<file path="config.mk">
export PLATFORM = ihp-sg13g2
export DESIGN_NAME = alu_regfile_exec
export DESIGN_NICKNAME = d
export VERILOG_FILES = /design/src/rtl/alu_regfile_exec.sv
export SDC_FILE = /design/constraint.sdc
export NUM_CORES = 2
export LEC_CHECK = 0
export BUFFER_PORTS_ARGS = -buffer_cell sg13g2_buf_2
export CAP_MARGIN = 10
export CORE_MARGIN = 30
export CORE_UTILIZATION = 50
export CTS_BUF_LIST = sg13g2_buf_8
export CTS_CLUSTER_DIAMETER = 100
export DETAILED_ROUTE_END_ITERATION = 8
export GPL_TIMING_DRIVEN = 0
export PLACE_DENSITY = 0.68
export SYNTH_ARGS = -nofsm -noshare
export SYNTH_HDL_FRONTEND = slang
export SYNTH_SLANG_ARGS = --single-unit
</file>
<file path="constraint.sdc">
create_clock -name clk -period 3 [get_ports clk]
set_input_delay 0.15 -clock clk [delete_from_list [all_inputs] [get_ports clk]]
set_output_delay 0.15 -clock clk [all_outputs]
set_load 0.02 [all_outputs]
</file>
<file path="src/rtl/alu_regfile_exec.sv">
// Single-cycle register-execute datapath: 32x32 register file feeding a 32-bit ALU.
// One MIPS-style instruction per cycle; the write and the result report happen at the same edge.
module alu_regfile_exec (
  input  logic        clk,
  input  logic        rst_n,
  input  logic [31:0] instr,
  input  logic        instr_valid,
  input  logic [4:0]  dbg_addr,
  output logic [31:0] dbg_data,
  output logic [31:0] result,
  output logic        result_valid,
  output logic        overflow,
  output logic        illegal
);

  localparam logic [5:0] OpRtype = 6'h00;
  localparam logic [5:0] OpAddi  = 6'h08;
  localparam logic [5:0] OpAddiu = 6'h09;
  localparam logic [5:0] OpSlti  = 6'h0A;
  localparam logic [5:0] OpSltiu = 6'h0B;
  localparam logic [5:0] OpAndi  = 6'h0C;
  localparam logic [5:0] OpOri   = 6'h0D;
  localparam logic [5:0] OpXori  = 6'h0E;
  localparam logic [5:0] OpLui   = 6'h0F;

  localparam logic [5:0] FnSll  = 6'h00;
  localparam logic [5:0] FnSrl  = 6'h02;
  localparam logic [5:0] FnSra  = 6'h03;
  localparam logic [5:0] FnAdd  = 6'h20;
  localparam logic [5:0] FnAddu = 6'h21;
  localparam logic [5:0] FnSub  = 6'h22;
  localparam logic [5:0] FnSubu = 6'h23;
  localparam logic [5:0] FnAnd  = 6'h24;
  localparam logic [5:0] FnOr   = 6'h25;
  localparam logic [5:0] FnXor  = 6'h26;
  localparam logic [5:0] FnNor  = 6'h27;
  localparam logic [5:0] FnSlt  = 6'h2A;
  localparam logic [5:0] FnSltu = 6'h2B;

  logic [5:0]  opcode, funct;
  logic [4:0]  rs, rt, rd, shamt;
  logic [15:0] imm;

  assign opcode = instr[31:26];
  assign rs     = instr[25:21];
  assign rt     = instr[20:16];
  assign rd     = instr[15:11];
  assign shamt  = instr[10:6];
  assign funct  = instr[5:0];
  assign imm    = instr[15:0];

  // Entry 0 is cleared by reset and never written, but reads of r0 are forced to zero anyway.
  logic [31:0] rf_q [32];

  logic [31:0] rs_val, rt_val, simm, zimm;
  logic [31:0] sum_rr, sum_ri, diff;

  assign rs_val = (rs == 5'd0) ? '0 : rf_q[rs];
  assign rt_val = (rt == 5'd0) ? '0 : rf_q[rt];
  assign simm   = {{16{imm[15]}}, imm};
  assign zimm   = {16'h0000, imm};
  assign sum_rr = rs_val + rt_val;
  assign sum_ri = rs_val + simm;
  assign diff   = rs_val - rt_val;

  logic [31:0] alu_res;
  logic [4:0]  wr_addr;
  logic        legal;
  logic        ovf;

  always_comb begin
    alu_res = '0;
    wr_addr = rt;
    legal   = 1'b1;
    ovf     = 1'b0;
    if (opcode == OpRtype) begin
      wr_addr = rd;
      case (funct)
        FnSll:  alu_res = rt_val << shamt;
        FnSrl:  alu_res = rt_val >> shamt;
        FnSra:  alu_res = $signed(rt_val) >>> shamt;
        FnAdd: begin
          alu_res = sum_rr;
          ovf     = (rs_val[31] == rt_val[31]) && (sum_rr[31] != rs_val[31]);
        end
        FnAddu: alu_res = sum_rr;
        FnSub: begin
          alu_res = diff;
          ovf     = (rs_val[31] != rt_val[31]) && (diff[31] != rs_val[31]);
        end
        FnSubu: alu_res = diff;
        FnAnd:  alu_res = rs_val & rt_val;
        FnOr:   alu_res = rs_val | rt_val;
        FnXor:  alu_res = rs_val ^ rt_val;
        FnNor:  alu_res = ~(rs_val | rt_val);
        FnSlt:  alu_res = {31'b0, $signed(rs_val) < $signed(rt_val)};
        FnSltu: alu_res = {31'b0, rs_val < rt_val};
        default: legal = 1'b0;
      endcase
    end else begin
      case (opcode)
        OpAddi: begin
          alu_res = sum_ri;
          ovf     = (rs_val[31] == simm[31]) && (sum_ri[31] != rs_val[31]);
        end
        OpAddiu: alu_res = sum_ri;
        OpSlti:  alu_res = {31'b0, $signed(rs_val) < $signed(simm)};
        OpSltiu: alu_res = {31'b0, rs_val < simm};
        OpAndi:  alu_res = rs_val & zimm;
        OpOri:   alu_res = rs_val | zimm;
        OpXori:  alu_res = rs_val ^ zimm;
        OpLui:   alu_res = {imm, 16'h0000};
        default: legal = 1'b0;
      endcase
    end
  end

  logic [31:0] result_q;
  logic        result_valid_q, overflow_q, illegal_q;

  always_ff @(posedge clk or negedge rst_n) begin
    if (!rst_n) begin
      for (int i = 0; i < 32; i++) rf_q[i] <= '0;
      result_q       <= '0;
      result_valid_q <= 1'b0;
      overflow_q     <= 1'b0;
      illegal_q      <= 1'b0;
    end else begin
      result_valid_q <= 1'b0;
      overflow_q     <= 1'b0;
      illegal_q      <= 1'b0;
      if (instr_valid) begin
        if (legal) begin
          if (wr_addr != 5'd0) rf_q[wr_addr] <= alu_res;
          // Report what the destination actually holds, so r0 reads back as zero.
          result_q       <= (wr_addr == 5'd0) ? '0 : alu_res;
          result_valid_q <= 1'b1;
          overflow_q     <= ovf;
        end else begin
          illegal_q <= 1'b1;
        end
      end
    end
  end

  assign dbg_data     = (dbg_addr == 5'd0) ? '0 : rf_q[dbg_addr];
  assign result       = result_q;
  assign result_valid = result_valid_q;
  assign overflow     = overflow_q;
  assign illegal      = illegal_q;

endmodule

</file>
After elaboration in Yosys (flattened, before gate mapping). Cells that the tools add are included.

Flip-flop bits (word level): 1059. Latch bits: 0. Bits in writable memories: 0. Bits in read-only memories: 0. Input port bits: 40. Memories kept: 0.

Add/sub/neg operators: 3. $mul: 0. Div/mod/pow operators: 0. Magnitude comparators: 9. Equal/unequal tests: 26. Shift operators: 3. Mux-type cells: 32. Bitwise operators: 11. Reductions and logical operators: 18.

Operator list (count): $bwmux W1024 (1); $bmux W32 S5 (3); $mux W32 (12); $pmux W32 S11 (1); $pmux W32 S7 (1); $demux W32 S5 (1); $lt A32 B32 Y1 (3); $add A32 B32 Y32 (2); $eq A6 B6 Y1 const B (10); $eq A6 B4 Y1 const B (8); $and A32 B16 Y32 (1); $and A32 B32 Y32 (1); $lt A32 B16 Y1 (1); $not A32 Y32 (1); $or A32 B16 Y32 (1); $or A32 B32 Y32 (1); $shl A32 B5 Y32 (1); $shr A32 B5 Y32 (1); $sshr A32 B5 Y32 (1); $sub A32 B32 Y32 (1); $xor A32 B16 Y32 (1); $xor A32 B32 Y32 (1); $ge A6 B6 Y1 const B (4); $not A5 Y6 (4); 16 further kinds (40).

Logic depth before layout (Yosys ltp).
Depth in word-level cells: 12. Mapped depth: 29. Mapped depth without buffers: 16.

Worst setup path before layout. Ideal clock, no wire load.

Kind: input to register. Start: input port instr[18]. End: register rf_q[960] (netlist name). Setup time: 0.122 ns. Arrival: 2.893 ns. Required time: 2.878 ns. Slack: -0.015 ns. Cell stages on the path: 23. Path buffers: 11. Cell sequence: buf_8 -> buf_8 -> buf_8 -> buf_8 -> buf_8 -> buf_8 -> buf_8 -> buf_4 -> mux4_1 -> mux4_1 -> mux2_1 -> buf_4 -> mux4_1 -> mux2_1 -> mux2_1 -> a221oi_1 -> nand2_1 -> a21oi_1 -> nand3b_1 -> nand4_1 -> buf_8 -> buf_16 -> mux2_1.

Cells in the longest elaborated chain, start to end: 10. Elaborated cells between the ends (all ways): 29.

Ends and longest elaborated chain: from (decl) (line 6) `input logic [31:0] instr,`; branches (longest 10 deep; another with $add A32 B32 Y32); to (signal, indexed assignment) (line 134) `if (wr_addr != 5'd0) rf_q[wr_addr] <= alu_res;`; to (decl) (line 53) `logic [31:0] rf_q [32];`.

Several ways; the timed one is not identified. The select of a mux whose other input is x is not followed. A chain may end at the register's enable or synchronous reset.

Worst setup path in the final report.
Start: input port instr[17]. End: register rf_q[32] (netlist name).

The elaborated chain is that of the path after synthesis.

==> metrics.md <==
| Metric | Value |
|---|---|
| Status | finished, violations left |
| Failing checks | fanout limit, setup timing |
| # rows | 143 |
| Slew Limit Fails | 0 |
| Seq/Total Area, Yosys | 34.1% |
| Layout fillers | 14,900 |
| Number of diodes | 0 |
| FF-to-FF path depth | 29 |
| Initial antenna violation count | 4 |
| Post-DP HPWL | 512 mm |
| Synth Register Bits | 1,027 |
| Placer Congestion | 0.700 |
| Most common cell on crit path | buf_8 |
| Final TNS setup | -1,098,610 ps |
| Synthesized instance count | 8,063 |
| CP Capture Type | register |
| Main combinational cell family by area after synthesis | multiplexers |
| Leakage | 9190 nW |
| WS Path Type | input port to register |
| Register-to-register setup slack | -1270 ps |
| Yosys warnings | 1 |
| Max-fanout violation count | 1 |
| Yosys top cell area share | 34.1% |
| Area Overhead vs Synth | 13.1% |
| Worst r2r src | rf_q[200] |
| FF-to-FF End | rf_q[32] |
| Drt total wl | 630 mm |
| Hold Crit Class | input port to register |
| Mux contribution to synthesized area | 30.7% |
| Die area | 363,000 sq um |
| Buf/Inv on CP | 19 |
| # port buffers | 76 |
| Tmin final | 4300 ps |
| XOR/XNOR share of the synthesized area | 0.749% |
| Share of cells above drive strength 1 | 15.4% |
| DR pass1 iterations | 9 |
| Detailed-route via count | 80,800 |
| CP Launch Type | input port |
| Die Wd | 603 um |
| Wire per inst | 67.7 um |
| Mapped cell area | 147,000 sq um |
| Fin crit share | 143% |
| Top cells by count, synth | buf_1, dfrbpq_1, mux2_1 |
| Worst vdd ir | 0.0111 V |
| Non-Filler Instances | 9,312 |
| Tapcells | 0 |
| Number of buffers created by CTS | 180 |
| Max frequency | 0.232 GHz |
| Slowest cell on crit path | nand4_1 |
| Clock Latency Late Sink | 520 ps |
| Hold endpoint | rf_q[850] |
| Antenna-violating nets left | 0 |
| CTS sink count | 1,027 |
| Vias/cell | 8.68 |
| Final worst slack | -1300 ps |
| Root Buffer | buf_8 |
| Congestion Overflow GR | 0 |
| Largest net degree at the start of global routing | 17 |
| Simple-Gate Fraction of Synth Area | 10.8% |
| Most frequent cell after synthesis | buf_1 |
| Total core area | 293,000 sq um |
| Number of global-route vias before repair | 73,400 |
| CP Max Fanout | 8 |
| Pwr Total | 0.0360 W |
| Slowest cell delay on critical path | 350 ps |
| Finish-stage setup viols | 1,056 |
| First-pass GRT wire length | 809 mm |
| Initial Util | 50.3% |
| CTS tree | done |
| Main synth FF type | dfrbpq_1 |
| Relative slew slack | 57.9% |
| Num ports | 107 |
| Arr. time, crit path | 4680 ps |
| Chip height | 603 um |
| Cells on Worst Hold Path | 6 |
| Max Root-Sink Buffers | 4 |
| Area contributors post-synth | dfrbpq_1, mux4_1, mux2_1 |
| Hold WS | 244 ps |
| Max_cap viols | 0 |
| DRC Markers | 0 |
| Clock Skews | 38.3 ps |
| Hold_sp | instr[2] |
| H-tree depth | 5 |
| All-layer global routing usage | 21.5% |
| Yosys top cell by area | dfrbpq_1 |
| Reg clk slew, reported paths | 40 ps |
| Final Hold Vio Count | 0 |
| RSZ-0062 raised after global routing | true |
| Syn Area/Cell | 18.3 sq um |
| Delay-heaviest family, CP | buffers and inverters |
| Compound-gate portion of the synthesized area | 9.47% |
| Pwr dens | 216 nW/um^2 |
| Yosys cell types | 43 |
| Number of nets in the layout | 9,345 |
| Worst Max-Slew Pin Slew | 1060 ps |
| 1st-iter DRT viols | 11,500 |
| Cells after DPL | 8,974 |
| Synthesized Nets | 8,103 |
| Worst EP required | 3380 ps |
==> placed cells by master (no fill, tap or decap), types with 30 or more instances in the layout <==
master / count
a21o_1: 61
a21oi_1: 471
a21oi_2: 229
a221oi_1: 119
a22oi_1: 151
and2_1: 82
buf_1: 2092
buf_16: 156
buf_2: 301
buf_4: 145
buf_8: 472
dfrbpq_1: 1010
inv_1: 128
mux2_1: 886
mux4_1: 763
nand2_1: 339
nand2b_1: 86
nand3_1: 112
nand4_1: 49
nor2_1: 844
nor2b_1: 31
nor3_1: 87
o21ai_1: 303
or2_1: 40
or3_1: 30
xnor2_1: 60
==> how the worst max path moves through the flow <==
stage                            end  cells past startpoint  slack [ps]      start
final                       rf_q[32]                     34       -1300  instr[17]
after global routing       rf_q[703]                     27       -1280  rf_q[200]
after CTS                  rf_q[383]                     28       -1130  rf_q[200]
after detailed placement   rf_q[699]                     32       -5460  instr[18]
after global placement    result[28]                      1      -10780      rst_n
after floorplan            rf_q[960]                     23          40  instr[18]
==> sequential cells by signal, summed over array words and instances, names as in the netlist <==
name and cells:
rf_q 992, illegal 1, result 32, overflow 1, result_valid 1
==> cells by family after synthesis <==
logic type / after synthesis
XOR/XNOR: 76
AO/OA/AOI/OAI: 1336
multiplexers: 1656
flip-flops: 1027
buffers and inverters: 2068
AND/OR/NAND/NOR: 1900
==> stage by stage <==
step           util [%]  area, sq um  worst slack [ps]
2_1_floorplan         -       147000              44.7
3_3_place_gp       50.5       148000            -10780
3_5_place_dp       52.6       154000             -5460
4_1_cts            56.4       165000             -1130
5_1_grt            56.8       167000             -1280
6_report           56.8       167000             -1300
==> metal layers <==
metal / track usage (%) / wire length [um] / vias up
Metal5: 3.12 / 35500 / -
Metal2: 41.1 / 215000 / 38000
Metal3: 33.1 / 259000 / 8677
Metal1: - / - / 32300
Metal4: 9.76 / 121000 / 1870
==> report_power, final <==
part	total [W]	switching [W]	internal [W]
Sequential	0.0195	0.0000968	0.0194
Combinational	0.00801	0.00442	0.00359
Clock	0.00856	0.00401	0.00455
Total	0.0360	0.00853	0.0275
==> worst register-to-register path: cells and delay by family (launching register included) <==
family                    cells  stage delay, ps
buffers and inverters        13            1500
DFF                           1             190
xor gates and xnor gates      1             130
muxes                         3             530
AOI/OAI and AO/OA             5             920
and+or+nand+nor               7             850
==> what timing repair did <==
action | CTS | global route
hold buffers | 5 | 0
endpoints found under the setup margin | 1056 | 1056
setup buffers | 160 | 36
pin swaps | 110 | 69
endpoints found under the hold margin | 2 | 0
resized for setup | 835 | 188
==> cell type report <==
class	instances	area [sq um]	area share, %
Multi-Input combinational cell	4968	77100	46.3
Sequential cell	1027	50300	30.2
Buffer	1883	20600	12.3
Timing Repair Buffer	1104	13400	8.05
Clock buffer	184	4340	2.60
Inverter	141	822	0.493
Clock inverter	5	45.4	0.0272
Power figures use the tool's default switching activity.
